--- src/rtl/sik_encoder_pkg.sv ---
// rtl/sik_encoder_pkg.sv - shared SIK opcode, width and thread-slot definitions
package sik_encoder_pkg;

    localparam int WORD_W   = 16;
    localparam int OPCODE_W = 4;

    typedef logic [WORD_W-1:0]   word_t;
    typedef logic [OPCODE_W-1:0] opcode_t;

    // Normal (immediate-carrying) opcodes
    localparam opcode_t OP_NOARG = 4'h0;
    localparam opcode_t OP_GET   = 4'h1;
    localparam opcode_t OP_POP   = 4'h2;
    localparam opcode_t OP_PUT   = 4'h3;
    localparam opcode_t OP_CALL  = 4'h4;
    localparam opcode_t OP_JUMPF = 4'h5;
    localparam opcode_t OP_JUMP  = 4'h6;
    localparam opcode_t OP_JUMPT = 4'h7;
    localparam opcode_t OP_PUSH  = 4'h8;
    localparam opcode_t OP_PRE   = 4'hF;

    // Extended (no-argument) sub-ops occupy a contiguous range add..test
    localparam opcode_t EXT_ADD  = 4'h1;
    localparam opcode_t EXT_TEST = 4'hC;

    // Interleaved fetch layout: thread 0 on even slots, thread 1 on odd slots
    localparam int THREAD0_BASE = 0;
    localparam int THREAD1_BASE = 1;

    typedef enum logic {
        S_IDLE   = 1'b0,
        S_SECOND = 1'b1
    } enc_state_t;

endpackage

--- src/rtl/sik_encoder_if.sv ---
// rtl/sik_encoder_if.sv - instruction input handshake and memory write bus
interface sik_encoder_if #(
    parameter int ADDR_W = 16
);
    import sik_encoder_pkg::*;

    logic              in_valid;
    logic              in_ready;
    logic              in_thread;
    logic              in_ext;
    opcode_t           in_op;
    word_t             in_imm;
    logic              mem_we;
    logic [ADDR_W-1:0] mem_addr;
    word_t             mem_data;
    logic              err;
    logic              wrapped;

    modport master (
        output in_valid, in_thread, in_ext, in_op, in_imm,
        input  in_ready, mem_we, mem_addr, mem_data, err, wrapped
    );

    modport slave (
        input  in_valid, in_thread, in_ext, in_op, in_imm,
        output in_ready, mem_we, mem_addr, mem_data, err, wrapped
    );

endinterface

--- src/rtl/sik_word_pack.sv ---
// rtl/sik_word_pack.sv - opcode legality, prefix decision and word formation
module sik_word_pack
    import sik_encoder_pkg::*;
(
    input  logic    ext,
    input  opcode_t op,
    input  word_t   imm,
    output logic    legal,
    output logic    need_pre,
    output word_t   pre_word,
    output word_t   main_word
);

    // Pure decode; the pre opcode itself is outside both legal ranges
    always_comb begin
        legal     = ext ? (op >= EXT_ADD && op <= EXT_TEST)
                        : (op >= OP_GET  && op <= OP_PUSH);
        need_pre  = !ext && (imm[15:12] != {4{imm[11]}});
        pre_word  = {OP_PRE, 8'h00, imm[15:12]};
        main_word = ext ? {OP_NOARG, 8'h00, op} : {op, imm[11:0]};
    end

endmodule

--- src/rtl/sik_encoder.sv ---
// rtl/sik_encoder.sv - SIK instruction encoder writing interleaved thread memory
module sik_encoder
    import sik_encoder_pkg::*;
#(
    parameter int ADDR_W = 16
) (
    input  logic          clk,
    input  logic          reset,
    sik_encoder_if.slave  bus
);

    typedef logic [ADDR_W-1:0] addr_t;

    enc_state_t state, next_state;
    logic       rdy_q;
    addr_t      wp0, wp1;
    logic       lat_thread;
    opcode_t    lat_op;
    logic [11:0] lat_imm;

    logic       mem_we_q, err_q, wrapped_q;
    addr_t      mem_addr_q;
    word_t      mem_data_q;

    logic       accept, legal, need_pre;
    word_t      pre_word, main_word;
    logic       wr_en, wr_thread, err_next, latch_en;
    word_t      wr_word;
    addr_t      wr_ptr;
    logic [ADDR_W:0] ptr_sum;

    assign accept        = bus.in_valid && rdy_q;
    assign bus.in_ready  = rdy_q;
    assign bus.mem_we    = mem_we_q;
    assign bus.mem_addr  = mem_addr_q;
    assign bus.mem_data  = mem_data_q;
    assign bus.err       = err_q;
    assign bus.wrapped   = wrapped_q;

    sik_word_pack u_pack (
        .ext       (bus.in_ext),
        .op        (bus.in_op),
        .imm       (bus.in_imm),
        .legal     (legal),
        .need_pre  (need_pre),
        .pre_word  (pre_word),
        .main_word (main_word)
    );

    // Next-state and write selection: IDLE takes new instructions, SECOND finishes a prefixed one
    always_comb begin
        next_state = state;
        wr_en      = 1'b0;
        wr_thread  = bus.in_thread;
        wr_word    = '0;
        err_next   = 1'b0;
        latch_en   = 1'b0;
        case (state)
            S_IDLE: begin
                if (accept) begin
                    if (!legal) begin
                        err_next = 1'b1;
                    end else if (need_pre) begin
                        wr_en      = 1'b1;
                        wr_word    = pre_word;
                        latch_en   = 1'b1;
                        next_state = S_SECOND;
                    end else begin
                        wr_en   = 1'b1;
                        wr_word = main_word;
                    end
                end
            end
            S_SECOND: begin
                wr_en      = 1'b1;
                wr_thread  = lat_thread;
                wr_word    = {lat_op, lat_imm};
                next_state = S_IDLE;
            end
            default: next_state = S_IDLE;
        endcase
    end

    // The carry out of the +2 step marks a wrap past the top of memory
    assign wr_ptr  = wr_thread ? wp1 : wp0;
    assign ptr_sum = {1'b0, wr_ptr} + (ADDR_W+1)'(2);

    // State, pointers, latched second word and registered write port
    always_ff @(posedge clk) begin
        if (reset) begin
            state      <= S_IDLE;
            rdy_q      <= 1'b0;
            wp0        <= addr_t'(THREAD0_BASE);
            wp1        <= addr_t'(THREAD1_BASE);
            lat_thread <= 1'b0;
            lat_op     <= '0;
            lat_imm    <= '0;
            mem_we_q   <= 1'b0;
            mem_addr_q <= '0;
            mem_data_q <= '0;
            err_q      <= 1'b0;
            wrapped_q  <= 1'b0;
        end else begin
            state    <= next_state;
            rdy_q    <= (next_state == S_IDLE);
            mem_we_q <= wr_en;
            err_q    <= err_next;
            if (latch_en) begin
                lat_thread <= bus.in_thread;
                lat_op     <= bus.in_op;
                lat_imm    <= bus.in_imm[11:0];
            end
            if (wr_en) begin
                mem_addr_q <= wr_ptr;
                mem_data_q <= wr_word;
                if (wr_thread) wp1 <= ptr_sum[ADDR_W-1:0];
                else           wp0 <= ptr_sum[ADDR_W-1:0];
                if (ptr_sum[ADDR_W]) wrapped_q <= 1'b1;
            end
        end
    end

endmodule

--- src/flat_wrapper.sv ---
// flat-port wrapper written by rule: the top's interface ports become plain ports
module sik_encoder_flat import sik_encoder_pkg::*;
#(
    parameter int ADDR_W = 16
)
  (clk, reset, bus_in_valid, bus_in_thread, bus_in_ext, bus_in_op, bus_in_imm, bus_in_ready, bus_mem_we, bus_mem_addr, bus_mem_data, bus_err, bus_wrapped);
  sik_encoder_if #(.ADDR_W(ADDR_W)) bus_i ();
  input  logic clk;
  input  logic reset;
  input wire logic [$bits(bus_i.in_valid)-1:0] bus_in_valid;
  input wire logic [$bits(bus_i.in_thread)-1:0] bus_in_thread;
  input wire logic [$bits(bus_i.in_ext)-1:0] bus_in_ext;
  input wire logic [$bits(bus_i.in_op)-1:0] bus_in_op;
  input wire logic [$bits(bus_i.in_imm)-1:0] bus_in_imm;
  output wire logic [$bits(bus_i.in_ready)-1:0] bus_in_ready;
  output wire logic [$bits(bus_i.mem_we)-1:0] bus_mem_we;
  output wire logic [$bits(bus_i.mem_addr)-1:0] bus_mem_addr;
  output wire logic [$bits(bus_i.mem_data)-1:0] bus_mem_data;
  output wire logic [$bits(bus_i.err)-1:0] bus_err;
  output wire logic [$bits(bus_i.wrapped)-1:0] bus_wrapped;
  assign bus_i.in_valid = bus_in_valid;
  assign bus_i.in_thread = bus_in_thread;
  assign bus_i.in_ext = bus_in_ext;
  assign bus_i.in_op = bus_in_op;
  assign bus_i.in_imm = bus_in_imm;
  assign bus_in_ready = bus_i.in_ready;
  assign bus_mem_we = bus_i.mem_we;
  assign bus_mem_addr = bus_i.mem_addr;
  assign bus_mem_data = bus_i.mem_data;
  assign bus_err = bus_i.err;
  assign bus_wrapped = bus_i.wrapped;
  sik_encoder #(.ADDR_W(ADDR_W)) u_core (.clk(clk), .reset(reset), .bus(bus_i));
endmodule
--- config.mk ---
export PLATFORM = asap7
export DESIGN_NAME = sik_encoder_flat
export DESIGN_NICKNAME = d
export VERILOG_FILES = /design/src/rtl/sik_encoder_pkg.sv /design/src/rtl/sik_encoder_if.sv /design/src/rtl/sik_word_pack.sv /design/src/rtl/sik_encoder.sv /design/src/flat_wrapper.sv
export SDC_FILE = /design/constraint.sdc
export NUM_CORES = 1
export LEC_CHECK = 0
export BUFFER_PORTS_ARGS = -buffer_cell BUFx2_ASAP7_75t_R
export CORE_MARGIN = 2
export CORE_UTILIZATION = 30
export CORNER = WC
export CTS_CLUSTER_DIAMETER = 8
export DETAILED_ROUTE_END_ITERATION = 6
export SLEW_MARGIN = 0
export SYNTH_ARGS = -nofsm -noshare
export SYNTH_HDL_FRONTEND = slang
export SYNTH_SLANG_ARGS = --single-unit
--- constraint.sdc ---
# times in ps, capacitances in fF
create_clock -name clk -period 660 [get_ports clk]
set_input_delay 33 -clock clk [delete_from_list [all_inputs] [get_ports clk]]
set_output_delay 33 -clock clk [all_outputs]
set_load 1 [all_outputs]
== Word level (Yosys, flattened, before mapping) ==
Index checks and enable logic that the tools add are counted.

* Output and inout bits: 36
* Register bits after elaboration: 86
* Input bits: 25
* Logic and storage cells: 47

* Order comparisons: 3
* Equal/unequal tests: 1
* Add/sub/neg operators: 1
* Bitwise logic cells: 4
* Mux-type cells: 17
* Reductions and logical operators: 9

{| class="wikitable"
|+ Operators with widths
! cell !! number
|-
| two-way mux 16 bit || 5
|-
| one-hot mux 16 bit (2 select lines) || 1
|-
| adder 16 x 2 -> 17 bit, second input constant || 1
|-
| two-way mux 1 bit || 9
|-
| less-or-equal comparator 4 bit, second input constant || 2
|-
| AND reduction 2 bit || 3
|-
| greater-or-equal comparator 4 x 1 -> 1 bit, second input constant || 1
|-
| logical AND 1 bit || 4
|-
| != test 4 bit || 1
|-
| NOT 1 bit || 4
|-
| one-hot mux 1 bit (2 select lines) || 2
|-
| OR reduction 3 bit || 1
|-
| zero test 1 bit || 1
|}

== Longest topological paths before layout ==
Gate-level depths: netlist (run 1).

* Word-level depth: 7
* Gate-level depth with buffers: 11
* Gate-level depth less buffers: 7

== Modules after synthesis ==
Synthesis (run 1) repeated with hierarchy kept, for this count alone.

* Cells, all modules: 535
* Area, all modules: 66.412 µm²

{| class="wikitable"
|+ Modules (own cells, without submodules)
! module !! instances !! cells each !! area an instance (µm²) !! sequential area each (µm²)
|-
| sik_encoder || 1 || 487 || 62.359 || 25.078
|-
| sik_word_pack || 1 || 48 || 4.053 || 0.000
|}

== Worst setup path before layout (run 1) ==
OpenSTA, ideal clock, no wires.

* Path type: reg-to-reg
* Start point: register u_core.state
* End point: register u_core.wp0[4]
* Data required time: 631.9 ps
* Period minus slack after synthesis: 489.4 ps
* Stages on the path, launching flop included: 9
* Slack: 170.6 ps
* Path buffers: 1
* Library setup time: 28.1 ps
* Data arrival time: 461.3 ps
* Cells stage by stage: DFFHQNx1 > INVx2 > NAND2x1 > NAND2x1 > BUFx3 > AND2x2 > NAND2x1 > XOR2x2 > AND2x2

* Cells in the longest elaborated chain, start to end: 3
* Elaborated cells between the ends (all ways): 7
* Those cells by class: add/sub (1); mux (3); bitwise (2); reduce/logical (1)

{| class="wikitable"
|+ Ends and longest elaborated chain
! what !! RTL line !! text
|-
| start, declared || sik_encoder.sv:14 || <nowiki>enc_state_t state, next_state;</nowiki>
|-
| start signal, assigned || sik_encoder.sv:104 || <nowiki>state <= next_state;</nowiki>
|-
| two-way mux 1 bit / NOT 1 bit (equally long branches) || sik_encoder.sv:58 || <nowiki>case (state)</nowiki>
|-
| two-way mux 16 bit (tied with other cells) || sik_encoder.sv:85 || <nowiki>assign wr_ptr = wr_thread ? wp1 : wp0;</nowiki>
|-
| adder 16 x 2 -> 17 bit / AND reduction 2 bit (equally long branches) || n/a ||
|-
| end signal, assigned || sik_encoder.sv:93 || <nowiki>wp0 <= addr_t'(THREAD0_BASE);</nowiki>
|-
| end signal, assigned || sik_encoder.sv:117 || <nowiki>else wp0 <= ptr_sum[ADDR_W-1:0];</nowiki>
|-
| end, declared || sik_encoder.sv:16 || <nowiki>addr_t wp0, wp1;</nowiki>
|}

Several ways; a longest one is shown, not always the timed one.
A chain may end at the register's enable or synchronous reset.

== Final worst setup path (run 1) ==
* Start point: register u_core.state
* End point: register u_core.wp1[13]

* Cells in the longest elaborated chain, start to end: 3
* Elaborated cells between the ends (all ways): 6
* Those cells by class: add/sub (1); mux (3); bitwise (1); reduce/logical (1)

{| class="wikitable"
|+ Ends and longest elaborated chain
! what !! RTL line !! text
|-
| two-way mux 1 bit / NOT 1 bit (equally long branches) || sik_encoder.sv:58 ||
|-
| two-way mux 16 bit / one-hot mux 1 bit (2 select lines) (equally long branches) || sik_encoder.sv:85, sik_encoder.sv:58 ||
|-
| adder 16 x 2 -> 17 bit / AND reduction 2 bit (equally long branches) || n/a ||
|-
| end signal, assigned || sik_encoder.sv:94 || <nowiki>wp1 <= addr_t'(THREAD1_BASE);</nowiki>
|-
| end signal, assigned || sik_encoder.sv:116 || <nowiki>if (wr_thread) wp1 <= ptr_sum[ADDR_W-1:0];</nowiki>
|-
| end, declared || sik_encoder.sv:16 ||
|}

Several ways; a longest one is shown, not always the timed one.

==> impl.org, run 1 <==
** Status
- Run status :: finished, final reports clean

** Timing
- Worst slew margin relative to its limit :: 20.9%
- Post-route minimum period :: 597 ps
- Setup violations remaining at the end of the flow were counted as 0.
- Summed over all failing endpoints, the final setup total negative slack is 0 ps.
- Setup repair after global routing left no endpoint under its margin.
- For the final database, setup skew stands at 7.87 ps.
- Timing-limited maximum frequency :: 1670 MHz
- The total count of max-transition violations in the final report was 0.
- The final critical path takes up 90.5% of the cycle.
- At the pin with the least slew margin, the transition time is 253 ps.
- The number of hold-slack violations in the final timing report came to 0.

** Critical path
- At the worst endpoint, the required time is 732 ps.
- On the critical path, the stage with the largest delay is an instance of OR5x1.
- STA puts the critical path data arrival time at 669 ps.
- Minimum setup slack among reg-to-reg paths :: 63 ps
- The critical path in this run is classified as flop to flop.
- Peak per-stage delay on the critical path :: 127 ps
- Walking the worst path, the cells encountered are INVx2, BUFx2, AO31x2, NAND3x1, OR5x1, OA31x2, NOR3x1.
- Type of element launching the critical path :: flop
- Of all nets on the critical path, the largest fanout is 17.
- The worst setup path is captured at a flop.

** Synth
- Most frequent cell after synthesis :: DFFHQNx1
- The number of nets in the synthesized netlist is 527.
- Gate Count Post-Synth :: 502
- Leading cell types by total area after synthesis :: DFFHQNx1 38%, OA211x2 6.9%, AND2x2 5.1%
- The average instance in the mapped netlist occupies 0.131 um2.
- Ys async rst share :: 0%
- For this run, the number of Yosys warnings is 1.
- In the synthesized netlist the dominant register cell turns out to be DFFHQNx1.
- In this run, distinct cell masters in the synthesized netlist total 39.
- Summed over all instances, the cell type with the most area after synthesis is DFFHQNx1.
- Sequential cells were found to cover 38.2% of the synthesized design area.
- In this run, synthesis produced a sequential element count of 86.
- Most frequent cells after synthesis :: 86 x DFFHQNx1, 59 x INVx1, 39 x OA211x2
- Summed over its instances, the top area cell type makes up 38.2% of the synthesized netlist area.
- Post-Synthesis Cell Area :: 65.7 um2

** Detailed routing
- The detailed router finished its first iteration with 100 violations.
- M2 layer wirelength in the final routing :: 590 um
- Remaining design rule violation count :: 0
- Overall via count from detail_route :: 4607
- After detailed routing, the total wire length is 1360 um.
- Detail-routed via count per cell :: 6.85
- Average detailed-routed wire length per instance :: 2.02 um
- Count of nets left with antenna violations after detail routing :: 0
- The first detailed-routing pass took 4 iterations.
- M4 WL post-DR :: 119 um
- The highest layer touched by signal routing is M7.
- After detailed routing, the M3 layer carries 572 um of wire.

** Die
- Pin placement for this block handled 61 I/O pins.
- The initial utilization of the core area, before any placement, comes to 30.6%.
- Area of the core :: 215 um2
- DIE AREA :: 353 um2
- The die is 18.8 um wide.
- Height of the die :: 18.8 um
- Site Rows :: 54

** CTS
- In this run the deepest clock path goes through 2 buffers.
- For the worst-skew pair, the clock arrives at the later sink with an insertion delay of 98 ps.
- TritonCTS created 9 clock buffers.
- CTS placed an instance of BUFx4 at the clock tree root.
- Register clock-pin slew on the reported worst setup and hold paths :: 38 ps
- TritonCTS built the clock tree.
- The H-tree was split into 3 levels.
- Counting every sink on the clock net gives 86.

** Pwr
- Summed over all cells, the static leakage comes to 945 nW.
- Dividing total power by cell area gives a power density of 3600 mW/mm2.
- Worst supply voltage drop on vdd :: 0.000976 V

** Final layout
- In the final design database the tool counted 585 nets.
- For this run, the share of the core covered by cells in the final layout is 34.2%.
- Compared with the post-synthesis result, the final layout area differs by 11.9%.
- Of the cells placed in the final design, the portion with a size suffix greater than 1 is 41.1%.
- 0 antenna diodes ended up in the layout.

** Global route
- The first global-routing pass estimated 2100 um of wire.
- Global routing used 4.62% of the available tracks across all layers.
- Entering global routing, the biggest net connects 60 pins.
- Total overflow reported by the global router :: 0
- Vias in the first global route :: 4228

** Placement
- Input and output buffers added on the ports amount to 60.
- Detailed placement ended at an HPWL of 1000 um.
- The congestion estimate from routability-driven global placement came to 0.572.

** Job
- Max-cap violations in this run came to 0.

** Worst hold path
- The tightest min-delay check is of the input pin to flop type.
[cell type report]
type | count | area (um2)
clock buffers | 14 | 2.42
clock inverters | 2 | 0.146
fillers | 994 | 141
inverters | 60 | 2.65
multi-input cells | 306 | 32.9
flip-flops and latches | 86 | 25.1
well taps | 108 | 3.15
repair buffers | 97 | 7.09
[sequential cells by signal, summed over array words and instances, names as in the netlist]
name and count:
u_core.wp0 16, u_core.state 1, u_core.bus.in_ready 1, u_core.bus.mem_we 1, u_core.bus.mem_addr 16, u_core.lat_imm 12, u_core.wp1 16, u_core.lat_op 4
u_core.bus.wrapped 1, u_core.bus.mem_data 16, u_core.bus.err 1, u_core.lat_thread 1
[metal layers]
layer  vias to the layer above  track usage, %
M7                           -          0.0811
M6                           2               0
M5                           2            1.97
M4                          66            1.64
M3                         270            7.96
M2                        2454            11.2
M1                        1813               -
[what timing repair did]
item,in CTS,in global routing
hold endpoints to repair,37,0
gates resized for setup,0,0
hold buffers,29,0
setup buffers,0,0
[critical path: cells and delay by family (launching register included)]
kind	cells	cell delay (ps)
flip-flops	1	121
AND/OR/NAND/NOR	3	195
buffers and inverters	2	91
AO/OA/AOI/OAI	2	160
[per-stage QoR]
| stage | power [mW] | hold WS, ps | setup WS (ps) | instance area [um2] | instances |
|---|---|---|---|---|---|
| final | 0.264 | 3.11 | 62.7 | 73.5 | 673 |
| after global routing | 0.271 | 0.498 | 42.5 | 73.5 | 673 |
| after CTS | 0.267 | 0.849 | 62.3 | 73.5 | 673 |
| after detailed placement | 0.166 | 75.4 | 69.0 | 68.8 | 628 |
| after global placement | 0.166 | 74.7 | 81.0 | 68.8 | 628 |
| after floorplan | 0.162 | 44.5 | 171 | 65.7 | 502 |
[report_power, final]
part           switching (mW)  leakage [nW]  total [mW]  internal [mW]
combinational          0.0176           673      0.0346         0.0163
sequential            0.00238           222       0.128          0.126
clock                  0.0422          49.5       0.101         0.0591
[placed cells by master (no fill, tap or decap), types with 10 or more instances in the layout]
cell / count
DFFHQNx1: 85
NAND2x1: 38
OAI21x1: 11
OA211x2: 39
OAI22x1: 10
BUFx2: 97
INVx1: 58
OR3x1: 17
AO21x1: 38
NOR2x1: 15
AOI21x1: 10
AND2x2: 38
AND3x1: 19
[worst paths after layout]
kind / startpoint / end / depth (start not counted)
hold / removal: bus_in_valid / u_core.bus.err / 3
setup / recovery: u_core.state / u_core.wp1[13] / 7
hold reg to reg: u_core.wp1[0] / u_core.wp1[0] / 1
setup reg to reg: u_core.state / u_core.wp1[13] / 7
[logic make-up (layout without fill, tap and decap cells)]
family / after synthesis / after routing / synth area share (%)
DFF: 86 / 86 / 38.2
xor gates and xnor gates: 10 / 10 / 2.44
adders and majority gates: 1 / 1 / 0.200
AOI/OAI and AO/OA: 138 / 138 / 25.1
buffers and inverters: 110 / 173 / 11.7
and+or+nand+nor: 157 / 157 / 22.4
No activity file was read; power rests on OpenSTA's default activity.
==> run 2, diff against run 1 <==
CORE_UTILIZATION = 40   (was 30)
==> impl.org, run 2 (synthesis gave the netlist of run 1 again) <==
** Timing
- The post-route clock skew is 6.47 ps (was 7.87 ps).
- Post-route minimum period :: 567 ps (was 597 ps)
- The setup TNS came to 0 ps (unchanged).
- Timing-limited maximum frequency :: 1760 MHz (was 1670 MHz)
- The ratio of final minimum period to clock period is 85.9% (was 90.5%).
- Total of endpoints with negative setup slack in the final report :: 0 (unchanged)
- Final Hold Fails :: 0 (unchanged)
- Worst slew margin relative to its limit :: 23.6% (was 20.9%)
- Final slew viol count :: 0 (unchanged)
- The transition time at the pin with the least slew margin is 244 ps (was 253 ps).
- The final hold slack is 3.58 ps (was 3.11 ps).
- Setup repair after global routing missed its margin :: false (unchanged)

** Detailed routing
- Detail-routed via count per cell :: 6.81 (was 6.85)
- Number of detailed-route iterations in the first pass :: 4 (unchanged)
- The total DRC errors in the routed layout was 0 (unchanged).
- Routed Wire Length :: 1310 um (was 1360 um)
- Average detailed-routed wire length per instance :: 1.99 um (was 2.02 um)
- Count of nets left with antenna violations after detail routing :: 0 (unchanged)
- The detailed router's first-iteration violation count came to 119 (was 100).
- The via count is 4473 (was 4607).

** CTS
- Hold Buf Count CTS :: 29 (unchanged)
- Clock tree from TritonCTS :: built (unchanged)
- The post-CTS setup repair buffer count was 0 (unchanged).
- Root Buffer Master :: BUFx4 (unchanged)
- The post-CTS resize count was 0 (unchanged).
- The clock network latency to the later pin of the worst-skew pair came to 95 ps (was 98 ps).
- Number of H-tree levels :: 3 (unchanged)
- Clk buf depth :: 2 (unchanged)
- Count of clock tree sinks :: 86 (unchanged)
- Num CTS Buffers :: 9 (unchanged)
- The clock-pin transition on the worst setup and hold timing paths came to 39 ps (was 38 ps).

** Job
- Number of maximum-capacitance violations :: 0 (unchanged)

** Final layout
- Share of layout cells above drive strength 1 :: 40.9% (was 41.1%)
- Layout Area Growth over Synthesis :: 10.5% (was 11.9%)
- Seq. cell area :: 25.1 um2 (about the same)
- The most common cell after layout, fill and taps aside is BUFx2 (unchanged).
- Most frequent cells in the layout :: 97 x BUFx2, 86 x DFFHQNx1, 58 x INVx1 (was 97 x BUFx2, 85 x DFFHQNx1, 58 x INVx1)
- The area of combinational cells with multiple inputs was 32.9 um2 (unchanged).
- Antenna Cells :: 0 (unchanged)
- The filler-free cell count of the finished design is 657 (was 673).
- Filler Cells Inserted :: 815 (was 994)
- The net total in the final layout came to 585 (unchanged).
- The total non-filler cell area in the finished layout is 72.6 um2 (was 73.5 um2).

** Critical path
- The highest fanout seen on the critical path was 13 (was 17).
- Peak per-stage delay on the critical path :: 112 ps (was 127 ps)
- The slowest library cell on the worst path was DFFHQNx1 (was OR5x1).
- The critical path data required time is 733 ps (was 732 ps).
- Worst path cell trace: INVx2, NAND2x1, NAND2x1, NAND2x2, OR4x1, XOR2x2, AND2x2 (was INVx2, BUFx2, AO31x2, NAND3x1, OR5x1, OA31x2, NOR3x1).
- The critical path class is flop to flop (unchanged).
- Arrival time of the worst setup path :: 640 ps (was 669 ps)
- The worst path buffer plus inverter count is 1 (was 2).
- Top cell by count, worst path :: NAND2x1
- The dominant delay contributor by cell family on the critical path is simple AND/OR/NAND/NOR gates (unchanged).
- The kind of start point of the critical path is a flop (unchanged).
- Setup crit end kind :: flop (unchanged)

** Die
- The vertical die dimension came to 16.8 um (was 18.8 um).
- The die area came to 283 um2 (was 353 um2).
- The width of the die came to 16.8 um (was 18.8 um).
- Starting density of the core :: 41.5% (was 30.6%)
- Area of the core :: 158 um2 (was 215 um2)
- The count of boundary I/O pins came to 61 (unchanged).
- The site row count is 46 (was 54).

** Pwr
- Power per cell area :: 3470 mW/mm2 (was 3600 mW/mm2)
- Worst supply voltage drop on vdd :: 0.000914 V (was 0.000976 V)
- Pleak :: 935 nW (was 945 nW)

** Placement
- The HPWL after detailed placement was 929 um (was 1000 um).
- The number of I/O port buffers is 60 (unchanged).
- Number of placed instances, taps included :: 611 (was 628)
- Global placer's final weighted congestion :: 0.530 (was 0.572)
- Post-DP Area :: 68.2 um2 (was 68.8 um2)

** Worst hold path
- The kind of path behind the tightest hold check is input pin to flop (unchanged).

** Global route
- Total overflow reported by the global router :: 0 (unchanged)
- Vias in the first global route :: 4233 (was 4228)
- The maximum number of pins on one net before global-route repair was 74 (was 60).
- Global-route usage over all layers :: 5.69% (was 4.62%)
- The wire length of the first global-routing pass came to 2110 um (was 2100 um).

** Status
- Run status :: finished, final reports clean (unchanged)
run 2: area by class of cell:
type / instances / area share, %
clock buffers: 16 / 3.01
inverters: 60 / 3.66
multi-input cells: 306 / 45.3
flip-flops and latches: 86 / 34.5
well taps: 92 / 3.70
repair buffers: 97 / 9.76
run 2: worst reg2reg max path, delay by kind of cell (launching register included):
family	cells	stage delay (ps)
simple gates	5	333
flops	1	112
xor+xnor	1	65
buf+inv	1	36
run 2: through the flow:
step	total power, mW	setup slack [ps]	utilization (%)
after floorplan	0.162	171	-
after global placement	0.166	115	43.1
after detailed placement	0.166	103	43.1
after CTS	0.254	97.4	45.8
after global routing	0.260	72.1	45.9
final	0.252	92.9	45.9
run 2: power breakdown:
group          switching [mW]  internal [mW]  total, mW
clock network          0.0403         0.0485     0.0888
registers             0.00237          0.126      0.129
logic                  0.0174         0.0164     0.0344
total                  0.0600          0.191      0.252
run 2: final timing paths:
check	startpoint	endpoint	slack, ps	cells after the start
hold reg to reg	u_core.wp1[0]	u_core.wp1[0]	77	1
setup reg to reg	u_core.state	u_core.wp0[8]	93	7
hold / removal	bus_in_imm[15]	u_core.bus.mem_data[3]	4	4
setup / recovery	u_core.state	u_core.wp0[8]	93	7
run 2: per-layer routing:
layer | part of all wire, % | wire (um) | track usage, %
M2 | 42 | 548 | 13.1
M3 | 45 | 592 | 10.5
M4 | 8.0 | 105 | 1.80
M5 | 4.6 | 60 | 2.39
M6 | 0 | 0 | 0
M7 | 0 | 0 | 0
